--- config.mk ---
export PLATFORM = asap7
export DESIGN_NAME = datapath_sequencer_flat
export DESIGN_NICKNAME = d
export VERILOG_FILES = /design/src/rtl/datapath_sequencer_if.sv /design/src/rtl/datapath_sequencer.sv /design/src/flat_wrapper.sv
export SDC_FILE = /design/constraint.sdc
export NUM_CORES = 1
export LEC_CHECK = 0
export BUFFER_PORTS_ARGS = -buffer_cell BUFx2_ASAP7_75t_R
export CORE_MARGIN = 0.5
export CORE_UTILIZATION = 47
export CORNER = BC
export DETAILED_ROUTE_END_ITERATION = 10
export PLACE_DENSITY = 0.83
export SLEW_MARGIN = 20
export SYNTH_ARGS = -nofsm -noshare
export SYNTH_HDL_FRONTEND = slang
export SYNTH_SLANG_ARGS = --single-unit
--- constraint.sdc ---
# times in ps, capacitances in fF
create_clock -name clock -period 173 [get_ports clock]
set_input_delay 0 -clock clock [delete_from_list [all_inputs] [get_ports clock]]
set_output_delay 0 -clock clock [all_outputs]
set_load 10 [all_outputs]
--- src/rtl/datapath_sequencer_if.sv ---
// Command handshake and RA/RB/RZ enable bundle for datapath_sequencer.
// SEQ_STEP_EN adds the single-step qualifier 'step'.
interface datapath_sequencer_if #(
    parameter int CNT_W = 4
);
    logic             start;
    logic [1:0]       op;
    logic [CNT_W-1:0] count;
`ifdef SEQ_STEP_EN
    logic             step;
`endif
    logic             busy;
    logic             done;
    logic             RAin;
    logic             RBin;
    logic             RZin;
    logic             RAout;
    logic             RBout;
    logic             RZout;

    modport master (
        output start, op, count,
`ifdef SEQ_STEP_EN
        output step,
`endif
        input  busy, done, RAin, RBin, RZin, RAout, RBout, RZout
    );

    modport slave (
        input  start, op, count,
`ifdef SEQ_STEP_EN
        input  step,
`endif
        output busy, done, RAin, RBin, RZin, RAout, RBout, RZout
    );
endinterface

--- src/rtl/datapath_sequencer.sv ---
// Microcode-style sequencer for the 8-bit RA/RB/RZ single-bus datapath.
// Optional SEQ_STEP_EN: non-IDLE states advance only on step=1.
module datapath_sequencer #(
    parameter int CNT_W   = 4,
    parameter int ACC_MAX = 15
) (
    input logic                  clock,
    input logic                  clear,
    datapath_sequencer_if.slave  sif
);
    typedef enum logic [2:0] {
        S_IDLE, S_LOADA, S_MOVE, S_ADD0, S_ADD1, S_ACC0, S_ACC1, S_DONE
    } state_e;

    localparam logic [CNT_W-1:0] ACC_MAX_C = ACC_MAX[CNT_W-1:0];

    state_e           state_q, state_d;
    logic [CNT_W-1:0] cnt_q, cnt_d;
    logic [CNT_W-1:0] cnt_lat;
    logic             adv;
    logic             busy_q, done_q;
    logic             rain_q, rbin_q, rzin_q, raout_q, rbout_q, rzout_q;

    assign cnt_lat = (sif.count > ACC_MAX_C) ? ACC_MAX_C : sif.count;
`ifdef SEQ_STEP_EN
    assign adv = sif.step;
`else
    assign adv = 1'b1;
`endif

    always_comb begin
        state_d = state_q;
        cnt_d   = cnt_q;
        unique case (state_q)
            S_IDLE: begin
                if (sif.start) begin
                    unique case (sif.op)
                        2'b00: state_d = S_LOADA;
                        2'b01: state_d = S_MOVE;
                        2'b10: state_d = S_ADD0;
                        default: begin
                            cnt_d   = cnt_lat;
                            state_d = (cnt_lat == '0) ? S_DONE : S_ACC0;
                        end
                    endcase
                end
            end
            S_LOADA: if (adv) state_d = S_DONE;
            S_MOVE:  if (adv) state_d = S_DONE;
            S_ADD0:  if (adv) state_d = S_ADD1;
            S_ADD1:  if (adv) state_d = S_DONE;
            S_ACC0:  if (adv) state_d = S_ACC1;
            S_ACC1: begin
                if (adv) begin
                    cnt_d   = cnt_q - CNT_W'(1);
                    state_d = (cnt_q == CNT_W'(1)) ? S_DONE : S_ACC0;
                end
            end
            S_DONE:  if (adv) state_d = S_IDLE;
            default: state_d = S_IDLE;
        endcase
    end

    // Outputs are decoded from the next state so the registered value tracks the state it belongs to.
    always_ff @(posedge clock or negedge clear) begin
        if (!clear) begin
            state_q <= S_IDLE;
            cnt_q   <= '0;
            busy_q  <= 1'b0;
            done_q  <= 1'b0;
            rain_q  <= 1'b0;
            rbin_q  <= 1'b0;
            rzin_q  <= 1'b0;
            raout_q <= 1'b0;
            rbout_q <= 1'b0;
            rzout_q <= 1'b0;
        end else begin
            state_q <= state_d;
            cnt_q   <= cnt_d;
            busy_q  <= (state_d != S_IDLE);
            done_q  <= (state_d == S_DONE);
            rain_q  <= (state_d == S_LOADA);
            rbin_q  <= (state_d == S_MOVE) || (state_d == S_ADD1) || (state_d == S_ACC1);
            rzin_q  <= (state_d == S_ADD0) || (state_d == S_ACC0);
            raout_q <= (state_d == S_MOVE) || (state_d == S_ADD0);
            rbout_q <= (state_d == S_ACC0);
            rzout_q <= (state_d == S_ADD1) || (state_d == S_ACC1);
        end
    end

    assign sif.busy  = busy_q;
    assign sif.done  = done_q;
    assign sif.RAin  = rain_q;
    assign sif.RBin  = rbin_q;
    assign sif.RZin  = rzin_q;
    assign sif.RAout = raout_q;
    assign sif.RBout = rbout_q;
    assign sif.RZout = rzout_q;
endmodule
--- src/flat_wrapper.sv ---
// flat-port wrapper written by rule: the top's interface ports become plain ports
module datapath_sequencer_flat 
#(
    parameter int CNT_W   = 4,
    parameter int ACC_MAX = 15
)
  (clock, clear, sif_start, sif_op, sif_count, sif_busy, sif_done, sif_RAin, sif_RBin, sif_RZin, sif_RAout, sif_RBout, sif_RZout);
  datapath_sequencer_if #(.CNT_W(CNT_W)) sif_i ();
  input logic clock;
  input logic clear;
  input wire logic [$bits(sif_i.start)-1:0] sif_start;
  input wire logic [$bits(sif_i.op)-1:0] sif_op;
  input wire logic [$bits(sif_i.count)-1:0] sif_count;
  output wire logic [$bits(sif_i.busy)-1:0] sif_busy;
  output wire logic [$bits(sif_i.done)-1:0] sif_done;
  output wire logic [$bits(sif_i.RAin)-1:0] sif_RAin;
  output wire logic [$bits(sif_i.RBin)-1:0] sif_RBin;
  output wire logic [$bits(sif_i.RZin)-1:0] sif_RZin;
  output wire logic [$bits(sif_i.RAout)-1:0] sif_RAout;
  output wire logic [$bits(sif_i.RBout)-1:0] sif_RBout;
  output wire logic [$bits(sif_i.RZout)-1:0] sif_RZout;
  assign sif_i.start = sif_start;
  assign sif_i.op = sif_op;
  assign sif_i.count = sif_count;
  assign sif_busy = sif_i.busy;
  assign sif_done = sif_i.done;
  assign sif_RAin = sif_i.RAin;
  assign sif_RBin = sif_i.RBin;
  assign sif_RZin = sif_i.RZin;
  assign sif_RAout = sif_i.RAout;
  assign sif_RBout = sif_i.RBout;
  assign sif_RZout = sif_i.RZout;
  datapath_sequencer #(.CNT_W(CNT_W), .ACC_MAX(ACC_MAX)) u_core (.clock(clock), .clear(clear), .sif(sif_i));
endmodule
==> results by stage, run 1 <==
Run status:
- The flow ran to the end, but the final reports show violations.
- The checks that failed: setup timing.

Yosys:
- A synthesized cell averages around 0.15 um2.
- Counting every instance in the synthesized netlist gives 78.
- The number of storage elements in the synthesis netlist is 15.
- The commonest cells after synthesis are DFFASRHQNx1, INVx1, AND3x1, OA21x2.
- The share of flip-flops with an asynchronous set or reset is 1.00.
- The biggest area contributor in the post-synthesis netlist is DFFASRHQNx1.
- After synthesis the cells add up to about 12 um2.
- The netlist uses 28 different library cells.
- Among all flip-flop cells after synthesis, the most frequent one is DFFASRHQNx1.
- Yosys instantiated no cell more often than DFFASRHQNx1.
- The warning count from the yosys run is 1.
- In the post-synthesis netlist, the biggest area contributors are DFFASRHQNx1, INVx1, OA21x2, AND3x1, BUFx6f.
- Of the synthesized area, sequential elements account for 0.477.
- The share of synthesized area in the top cell type comes to 0.477.

GRT:
- For this run the aggregate overflow at the end of global routing stands at 0.
- The first global-routing pass estimated ~330 um of wire.
- For this run, the total global-route usage over all layers was measured as 0.0733.
- The via count of the first global-routing pass was between 800 and 900.
- Entering global routing, the biggest net connects 16 pins.

Route:
- For this run, design rule violations remaining after detail routing come to 0.
- The overall via count from detail_route is ~800.
- The average wire length per cell after detail routing is about 1.1 um.
- The number of detailed-routing iterations run before antenna repair is 2.
- The count of routing violations after the opening detailed-route iteration is 17.
- The total detailed-routing wirelength is 181 um.
- Using the TritonRoute via totals, the vias-per-cell ratio works out to between 4 and 5.
- Once detail routing completed, the nets flagged for antenna violations numbered 0.

Clock tree:
- The depth of the CTS H-tree is 1.
- The maximum count of clock buffers along a single path is 2.
- The tree is rooted in a BUFx2.
- The post-CTS clock slew at the launch and capture registers of the worst setup and hold paths is 19 ps.
- The clock sink count is 15.
- TritonCTS built the clock tree.
- Clock tree synthesis inserted a total of 3 buffers.
- Clock latency on the worst-skew pair, taken at its later pin, is roughly 31 ps.

Die:
- The die is 6.04 um tall.
- For this configuration, the core starts out at a cell density of 0.494.
- The die outline area is between 30 and 40 um2.
- The initialized floorplan defines 18 standard-cell rows.
- The width of the die is between 6 and 7 um.
- The core area is about 24 um2.
- During I/O placement, the number of pins put on the boundary was 17.

Critical path:
- The data arrival time at the worst-slack endpoint is 200 ps.
- The largest fanout on the critical path is 6.
- The sort of element at the end of the critical path is a flip-flop.
- The worst path required time is 190 ps.
- The kind of start point of the critical path is a flip-flop.
- The worst setup path is of the flip-flop to flip-flop kind.
- Across all register-to-register paths, the minimum setup slack is -10 ps.

Finish:
- The repair_antennas step left the layout with diodes totalling 0.
- With fillers left out, the area of the finished cells amounts to between 15 and 20 um2.
- Once layout is complete, the utilization of the core stands at 0.692.
- The ratio of cells with drive above 1 in the final layout is 0.511.
- The number of fill cells in the layout is 124.
- Excluding fillers, the count of instances in the completed layout stands at between 150 and 200.
- The number of nets at the end of the flow is about 140.
- The synthesis-to-finish area growth is 40.1%.

Pwr:
- Across the VDD grid, the largest voltage drop is between 20 and 25 mV.
- The completed layout was analyzed and its total power is 0.929 mW.
- In this run the power density over the cells is about 56000 mW/mm2.
- The leakage power summed over all cells is between 9 and 10 nW.

Placed design:
- The worst slack after detailed placement is -12.7 ps.
- In this run, placement finished with an instance count of between 150 and 200.
- The wire-length estimate of the detail-placed layout is 140 um.
- The congestion estimate from routability-driven global placement came to ~0.47.
- In this run the cell area measured after placement is about 15 um2.
- The count of buffers added on input and output ports is 16.

Hold path:
- The min-delay analysis places its worst path in the category input pin to flip-flop.

STA:
- The number of setup violations in the final report is 9.
- The number of pins exceeding their max-slew limit in the final report came to 0.
- Adding up every negative setup slack in the final design gives -62.0 ps.
- The post-route minimum period is about 180 ps.
- In the finished design, the share of the clock period the worst path needs comes to 1.06.
- At the pin with the least slew margin, the transition time is ~47 ps.
- The clock skew is between 2 and 2.5 ps.
- The worst pin sits at a relative slew slack of 0.852.
- The worst setup margin is -9.77 ps.
- The number of hold-slack violations in the final timing report is 0.
- The fmax is approximately 5500 MHz.
- Setup repair after global routing could not meet its margin everywhere.
- The worst-case hold slack is ~0.75 ps.

Flow run:
- The max-cap violation count is 0.
[power breakdown]
part / switching [mW] / leakage, nW / total, mW / internal [mW]
combinational: 0.282 / 7.10 / 0.602 / 0.320
clock: 0.0394 / 0.174 / 0.0702 / 0.0308
sequential: 0.0466 / 1.72 / 0.256 / 0.209
total: 0.368 / 9.00 / 0.929 / 0.560
[timing repair]
item                                    4_1_cts  5_1_grt
setup buffers                                 4        0
pin swaps                                     4        5
hold buffers                                  7        1
hold endpoints to repair                     18        1
gates resized for setup                       5        1
endpoints found under the setup margin       10       11
[registers in the layout, indices dropped and copies added, names as in the netlist]
name and cells:
u_core.sif.RZin 1, u_core.sif.RAout 1, u_core.sif.RBin 1, u_core.sif.RZout 1, u_core.sif.done 1, u_core.sif.busy 1, u_core.sif.RBout 1, u_core.cnt_q 4
u_core.state_q 3, u_core.sif.RAin 1
[final cells by class]
class,count,area [um2],share of cell area
Tie cell,15,0.656,0.0393
Timing Repair Buffer,41,3.53,0.211
Clock buffer,4,0.292,0.0175
Tap cell,36,1.05,0.0628
Sequential cell,15,5.69,0.340
Inverter,13,0.583,0.0349
Multi-Input combinational cell,43,4.91,0.294
[metal layers]
metal | wire [um] | track usage | vias to the layer above
M4 | 14 | 0.00719 | 3
M3 | 104 | 0.176 | 32
M6 | 0 | 0 | 0
M5 | 4 | 0.0259 | 0
M7 | 0 | 0 | -
M2 | 59 | 0.144 | 425
M1 | - | - | 337
[layout by cell type, fill, tap and decap left out, types with 2 or more instances in the layout]
cell type	instances
NOR2x1	4
OR3x4	2
BUFx6f	5
OR2x2	2
BUFx3	12
XNOR2x2	2
AO221x1	2
DFFASRHQNx1	15
TIEHIx1	15
AO21x1	3
INVx1	12
AND2x4	3
OA21x2	5
NAND2x1	2
AND3x1	4
AND2x2	3
BUFx2	28
[worst paths after layout]
check / end / cells past startpoint / start
setup reg to reg: u_core.sif.RBin / 6 / u_core.state_q[2]
max in group asynchronous: u_core.cnt_q[2] / 4 / clear
min in group asynchronous: u_core.sif.RAout / 4 / clear
hold reg to reg: u_core.cnt_q[3] / 2 / u_core.cnt_q[3]
hold / removal: u_core.state_q[0] / 3 / sif_start
setup / recovery: u_core.sif.RBin / 6 / u_core.state_q[2]
[worst max-delay path, cell delays in order, from the launching register on]
cell	delay, ps
DFFASRHQNx1	59
AND4x2	32
OA21x2	17
AO221x1	25
BUFx6f	17
NOR2x2	9
NOR2x1	7
[logic make-up (layout without fill, tap and decap cells)]
| group | count (synthesis) | in the layout | share of synthesized area |
|---|---|---|---|
| AND/OR/NAND/NOR | 26 | 26 | 0.222 |
| buffers and inverters | 19 | 58 | 0.122 |
| flip-flops | 15 | 15 | 0.477 |
| AO/OA/AOI/OAI | 14 | 14 | 0.133 |
| XOR/XNOR | 3 | 3 | 0.0416 |
| other | 1 | 15 | 0.00367 |
(Power assumes the default switching activity.)
==> run 2: changes to the inputs <==
CORE_ASPECT_RATIO = 1.25   (was unset)
==> run 2 against run 1 <==
Net effect:
- the flow still finishes with violations (setup timing)
- power decreased by 2.4%
- highest routed layer unchanged
- largest power group unchanged
- routed wire length increased by 5.0%
- core utilization increased by 1.3 points
- first-iteration DRC count decreased by 100%
==> results by stage, run 2 (synthesis results as in run 1) <==
Run status:
- The flow ran to the end, but the final reports show violations.
- The final reports fail on setup timing.

Critical path:
- The signal on the critical path passes through AND4x2 -> BUFx3 -> AND2x4 -> OA21x2 -> BUFx6f -> NOR2x2 -> AND2x2.
- STA classifies the critical path endpoint as a flip-flop.
- The slowest stage of the critical path is the DFFASRHQNx1 cell.
- The largest single stage delay on the critical path is 57 ps.
- The kind of start point of the critical path is a flip-flop.
- Data on the critical path is required at its endpoint by 193 ps.
- In this run the worst path has a maximum fanout of 6.
- The start-to-end type of the worst setup path is flip-flop to flip-flop.
- The data arrival time at the worst-slack endpoint is around 200 ps.

Die:
- Pin placement for this block handled 17 I/O pins.
- The die outline area is around 37 um2.
- The initialized floorplan defines 20 standard-cell rows.
- The die span in y is 6.63 um.
- The initial utilization of the core area, before any placement, comes to 0.499.
- From left edge to right edge, the die measures ~5.5 um.
- The region available for standard cell placement spans approximately 24 um2.

Finish:
- In the final layout, the registers with the most flip-flops are u_core.cnt_q: 4 flops, u_core.state_q: 3 flops.
- The synthesis-to-finish area growth is 41.3%.
- The repair_antennas step left the layout with diodes totalling 0.
- The register with the most flip-flops is u_core.cnt_q.
- The library cell used most frequently in the layout, excluding fill and tap cells, is BUFx2.
- The flip-flop count of the largest register, all copies and words added is 4.
- In the final layout, the share of cells above drive strength 1 is 0.530.
- The library cells used most frequently in the layout, excluding fill and tap cells, are BUFx2, DFFASRHQNx1, TIEHIx1.
- After routing the design area is around 17 um2.
- The number of nets at the end of the flow is approximately 140.

GRT:
- The global-route congestion overflow total is 0.
- The wire length of the first global-routing pass is between 300 and 400 um.
- The largest net degree at the start of global routing is 16.
- The aggregate global-route resource usage is 0.0780.
- The via count of the first global-routing pass came to about 830.

Pwr:
- The leakage power summed over all cells is approximately 9 nW.
- Dividing total power by cell area gives a power density of around 54000 mW/mm2.
- The worst supply voltage drop on vdd is ~18 mV.

Route:
- For this run, the detailed router's first-pass iteration total came to 1.
- The detailed router finished its first iteration with 0 violations.
- The overall via count from detail_route is just over 800.
- After detailed routing, the total wire length is approximately 190 um.
- The vias per cell is 4.81.
- The number of nets still failing antenna checks after routing is 0.
- The residual DRC count is 0.
- The average wire length per cell after detail routing is ~1.1 um.

Clock tree:
- The post-CTS clock slew at the launch and capture registers of the worst setup and hold paths is approximately 20 ps.
- In this run the number of H-tree levels came out at 1.
- The maximum count of clock buffers along a single path is 2.
- The number of buffers inserted during clock tree synthesis is 3.
- The tree is rooted in a BUFx2.
- The clock sink count is 15.
- At the later pin of the worst-skew pair, clock insertion delay measures 32 ps.
- The TritonCTS clock tree is built.

Placed design:
- The routability congestion estimate is between 0.4 and 0.5.
- The area of placed instances is 15.2 um2.
- During placement, the flow inserted port buffers numbering 16.
- The worst slack after detailed placement is -16.8 ps.
- The estimated wirelength of the detail-placed design is about 140 um.

STA:
- In this run the tightest slew margin relative to its limit is 0.850.
- Of the available clock period, the critical path in the final layout requires 1.05.
- The clock skew is between 2 and 2.5 ps.
- Final hold analysis gives a worst-case slack of 4.00 ps.
- The transition time of the tightest slew-check pin is 48.0 ps.
- Setup repair after global routing could not meet its margin everywhere.
- The number of pins exceeding their max-slew limit in the final report is 0.
- The number of hold-slack violations in the final timing report was 0.
- Counting I/O delays and the setup requirement, the final critical path takes about 180 ps.
- Timing would allow up to around 5500 MHz.
- Once routing completed, OpenROAD measured the worst setup slack at -8.88 ps.
- The number of setup violations in the final report is 10.

Hold path:
- The class of the most critical hold timing path is input pin to flip-flop.

Flow run:
- Across the run, the number of max-cap violations was 0.
[run 2: worst max-delay path, delay by kind of cell, from the launching register on]
family | cells | cell delay [ps]
buffers and inverters | 2 | 29
AOI/OAI and AO/OA | 1 | 21
DFF | 1 | 57
and+or+nand+nor | 4 | 61
[run 2: final cells by class]
type / count / area, um2
fill: 134 / 7.06
tap: 40 / 1.17
inverter: 13 / 0.583
clock buffer: 4 / 0.292
sequential: 15 / 5.69
multi-input combinational: 43 / 4.99
timing repair buffer: 42 / 3.48
tie: 15 / 0.656
[run 2: final timing paths]
| check | startpoint | end | slack, ps | cells past startpoint |
|---|---|---|---|---|
| setup / recovery | u_core.state_q[2] | u_core.sif.RAin | -9 | 7 |
| hold / removal | sif_count[2] | u_core.cnt_q[2] | 4 | 4 |
| setup reg to reg | u_core.state_q[2] | u_core.sif.RAin | -9 | 7 |
| hold reg to reg | u_core.state_q[0] | u_core.sif.RZout | 54 | 2 |
| max in group asynchronous | clear | u_core.sif.RZout | 156 | 4 |
| min in group asynchronous | clear | u_core.cnt_q[3] | 5 | 4 |
[run 2: through the flow]
step / std cells / power (mW) / utilization / setup TNS, ps
floorplan: 92 / 0.724 / - / -7.86
global placement: 155 / 0.776 / 0.635 / -61.4
detailed placement: 155 / 0.785 / 0.635 / -88.2
CTS: 171 / 0.905 / 0.702 / -39.3
global route: 172 / 0.935 / 0.705 / -98.9
finish: 172 / 0.906 / 0.705 / -58.2
[run 2: report_power, final]
part | leakage, nW | internal, mW | switching, mW
clock | 0.174 | 0.0308 | 0.0415
sequential | 1.72 | 0.209 | 0.0395
combinational | 7.13 | 0.296 | 0.289
[run 2: timing repair]
item,in CTS,in global routing
resized for setup,9,0
cloned,0,0
hold buffers,8,1
setup endpoints to repair,11,11
hold endpoints to repair,19,1
pin swaps,7,3
setup buffers,4,0
[run 2: layer usage]
layer | vias up | track usage | wire [um]
M7 | - | 0 | 0
M6 | 0 | 0 | 0
M5 | 0 | 0.0402 | 7
M4 | 7 | 0.0136 | 14
M3 | 43 | 0.172 | 109
M2 | 437 | 0.157 | 59
M1 | 340 | - | -
==> run 3: changes to the inputs <==
==> constraint.sdc (replaced) <==
# times in ps, capacitances in fF
create_clock -name clock -period 173 [get_ports clock]
set_input_delay 8.65 -clock clock [delete_from_list [all_inputs] [get_ports clock]]
set_output_delay 8.65 -clock clock [all_outputs]
set_load 10 [all_outputs]
==> run 3 against run 2 <==
Net effect:
- the flow still finishes with violations (setup timing)
- power decreased by 0.28%
- largest cell class unchanged
- critical endpoint unchanged
- via count down 2.9%
- die area unchanged
==> results by stage, run 3 (synthesis results as in run 1) <==
Run status:
- The run finished, with violations left.
- The checks that failed: setup timing.

GRT:
- The M3 demand-to-capacity share in global routing is 0.166.
- The via count of the first global-routing pass is between 800 and 900.
- The fraction of M4 tracks used by global routing is 0.0123.
- Across every metal layer, demand over resource in global routing totals 0.0767.
- The peak-usage layer in the global routing report is M3.
- The first global-routing pass estimated 332 um of wire.
- The global-route congestion overflow total is 0.
- Entering global routing, the biggest net connects 16 pins.
- The routing usage on M2 is 0.158.

Critical path:
- The critical path in this run is classified as flip-flop to flip-flop.
- The register-to-register setup slack is -9 ps.
- The kind of start point of the critical path is a flip-flop.
- STA classifies the critical path endpoint as a flip-flop.
- Of all nets on the critical path, the largest fanout is 6.
- The data arrival time at the worst-slack endpoint is approximately 200 ps.
- For the worst setup path, the data required time is 193 ps.

STA:
- For the pin with the worst max-slew slack, the measured transition is approximately 47 ps.
- The worst-case headroom to the max-slew limit is 0.853.
- The worst setup margin is -8.70 ps.
- The number of pins exceeding their max-slew limit in the final report is 0.
- Timing would allow up to 5500 MHz.
- Clock skew on the completed layout was measured at between 2 and 2.5 ps.
- For the finished layout, the period the worst path requires is about 180 ps.
- The number of hold-slack violations in the final timing report was 0.
- Setup repair after global routing could not meet its margin everywhere.
- The final clock period utilization by the worst path is 1.05.
- The number of setup violations in the final report is 10.

Clock tree:
- The depth of the CTS H-tree is 1.
- The clock sink count is 15.
- The post-CTS clock slew at the launch and capture registers of the worst setup and hold paths is roughly 20 ps.
- The clock latency on the worst-skew pair is 32 ps.
- The TritonCTS clock tree is built.
- CTS placed an instance of BUFx2 at the clock tree root.
- The maximum count of clock buffers along a single path is 2.
- Counting the buffers created by CTS gives 3.

Route:
- For this run, design rule violations remaining after detail routing come to 0.
- The detailed router put a total of approximately 58 um of wire on M2.
- After detailed routing, the total wire length is 186 um.
- The average wire length per cell after detail routing is 1.11 um.
- The final route contains around 800 vias.
- The routed length on M4 is 15 um.
- In the routed layout, each cell is associated on average with a via count of 4.81.
- Before antenna repair, the detailed router went through 2 iterations.
- The count of routing violations after the opening detailed-route iteration is 3.
- Summed over all nets, wire length on M3 after detailed routing comes to 105 um.
- The count of nets left with antenna violations once routing finished came out at 0.

Finish:
- The register with the most flip-flops in the layout has 4 of them.
- The largest registers in the layout are u_core.cnt_q: 4 flops, u_core.state_q: 3 flops.
- For this run, the post-layout net count is 137.
- For this run, the share of the core covered by cells in the final layout is 0.690.
- In the layout the commonest cells are BUFx2, DFFASRHQNx1, TIEHIx1.
- 0 antenna diodes ended up in the layout.
- The most common cell after layout, fill and taps aside is BUFx2.
- The synthesis-to-finish area growth is 38.3%.
- The register with the most flip-flops is u_core.cnt_q.
- Of the cells placed in the final design, the portion with a size suffix greater than 1 is 0.512.

Placed design:
- Routability-driven placement finished with a final weighted congestion of 0.475.
- OpenSTA, run right after detailed placement, puts the worst setup slack at -16.8 ps.
- The estimated wirelength of the detail-placed design is between 100 and 150 um.
- During placement, the flow inserted port buffers numbering 16.

Pwr:
- Of the total power, the share spent switching nets is 0.409.
- The worst supply voltage drop on vdd is 17.6 mV.
- The net switching component of the power is about 0.37 mW.
- The clock group share of total power is 0.080.
- The cell-internal power is between 0.5 and 0.6 mW.
- Of the total power, registers draw 0.275.
- The share of total power dissipated in combinational logic is 0.645.
- The leakage power summed over all cells is 8.81 nW.
- In this run the power density over the cells is 54800 mW/mm2.

Die:
- The cell row count is 20.
- The core region is approximately 24 um2.
- The floorplan step set the die width to between 5 and 6 um.
- Measured along the y axis, the die boundary spans between 6 and 7 um.
- The die outline area is ~37 um2.
- The effective utilization at floorplan is 0.499.
- The number of top-level pins is 17.

Flow run:
- The tool flagged a number of max-cap violations equal to 0.

Hold path:
- The class of the most critical hold timing path is input pin to async pin.
==> run 3: worst max-delay path, cell delays in order, from the launching register on <==
cell	delay [ps]
DFFASRHQNx1	57
AND4x2	24
BUFx3	14
AND2x4	14
OA21x2	21
BUFx6f	15
NOR2x2	8
AND2x2	16
==> run 3: worst paths after layout <==
| check | from | endpoint | cells past startpoint |
|---|---|---|---|
| worst min-delay path | clear | u_core.sif.RBin | 3 |
| worst max register to register | u_core.state_q[2] | u_core.sif.RAin | 7 |
| worst max-delay path | u_core.state_q[2] | u_core.sif.RAin | 7 |
| min in group clock | sif_count[3] | u_core.cnt_q[3] | 3 |
| max in group asynchronous | clear | u_core.sif.RZout | 3 |
| worst min register to register | u_core.state_q[0] | u_core.sif.RZout | 2 |
==> run 3: repair_timing <==
| item | 4_1_cts | 5_1_grt |
|---|---|---|
| hold buffers | 3 | 1 |
| hold endpoints to repair | 16 | 1 |
| endpoints found under the setup margin | 11 | 11 |
| setup buffers | 4 | 0 |
| pin swaps | 7 | 3 |
| resized for setup | 9 | 0 |
==> run 3: through the flow <==
step | instance area, um2 | hold WS [ps] | total power, mW | setup TNS (ps) | instances
floorplan | 12.5 | -8.25 | 0.724 | -7.86 | 92
global placement | 15.2 | 13.7 | 0.776 | -61.4 | 155
detailed placement | 15.2 | 14.0 | 0.785 | -88.2 | 155
CTS | 16.4 | 0.131 | 0.903 | -39.3 | 166
global route | 16.5 | 1.93 | 0.933 | -98.9 | 167
finish | 16.5 | 2.07 | 0.904 | -56.8 | 167
==> run 3: metal layers <==
| metal | vias to the layer above | share of wire |
|---|---|---|
| M1 | 330 | - |
| M2 | 422 | 0.31 |
| M3 | 44 | 0.56 |
| M4 | 7 | 0.081 |
| M5 | 0 | 0.038 |
| M6 | 0 | 0 |
| M7 | - | 0 |
==> run 3: layout make-up <==
| cell class | count | area (um2) |
|---|---|---|
| fill | 131 | 7.42 |
| tie | 15 | 0.656 |
| timing repair buffer | 37 | 3.12 |
| multi-input combinational | 43 | 4.99 |
| sequential | 15 | 5.69 |
| inverter | 13 | 0.583 |
| clock buffer | 4 | 0.292 |
| tap | 40 | 1.17 |
==> run 3: power by group through the flow <==
stage               clock network, mW  registers [mW]  logic [mW]
floorplan                           0           0.240       0.484
global placement                    0           0.250       0.525
detailed placement                  0           0.252       0.533
CTS                            0.0732           0.249       0.581
global route                   0.0773           0.252       0.604
finish                         0.0722           0.249       0.583
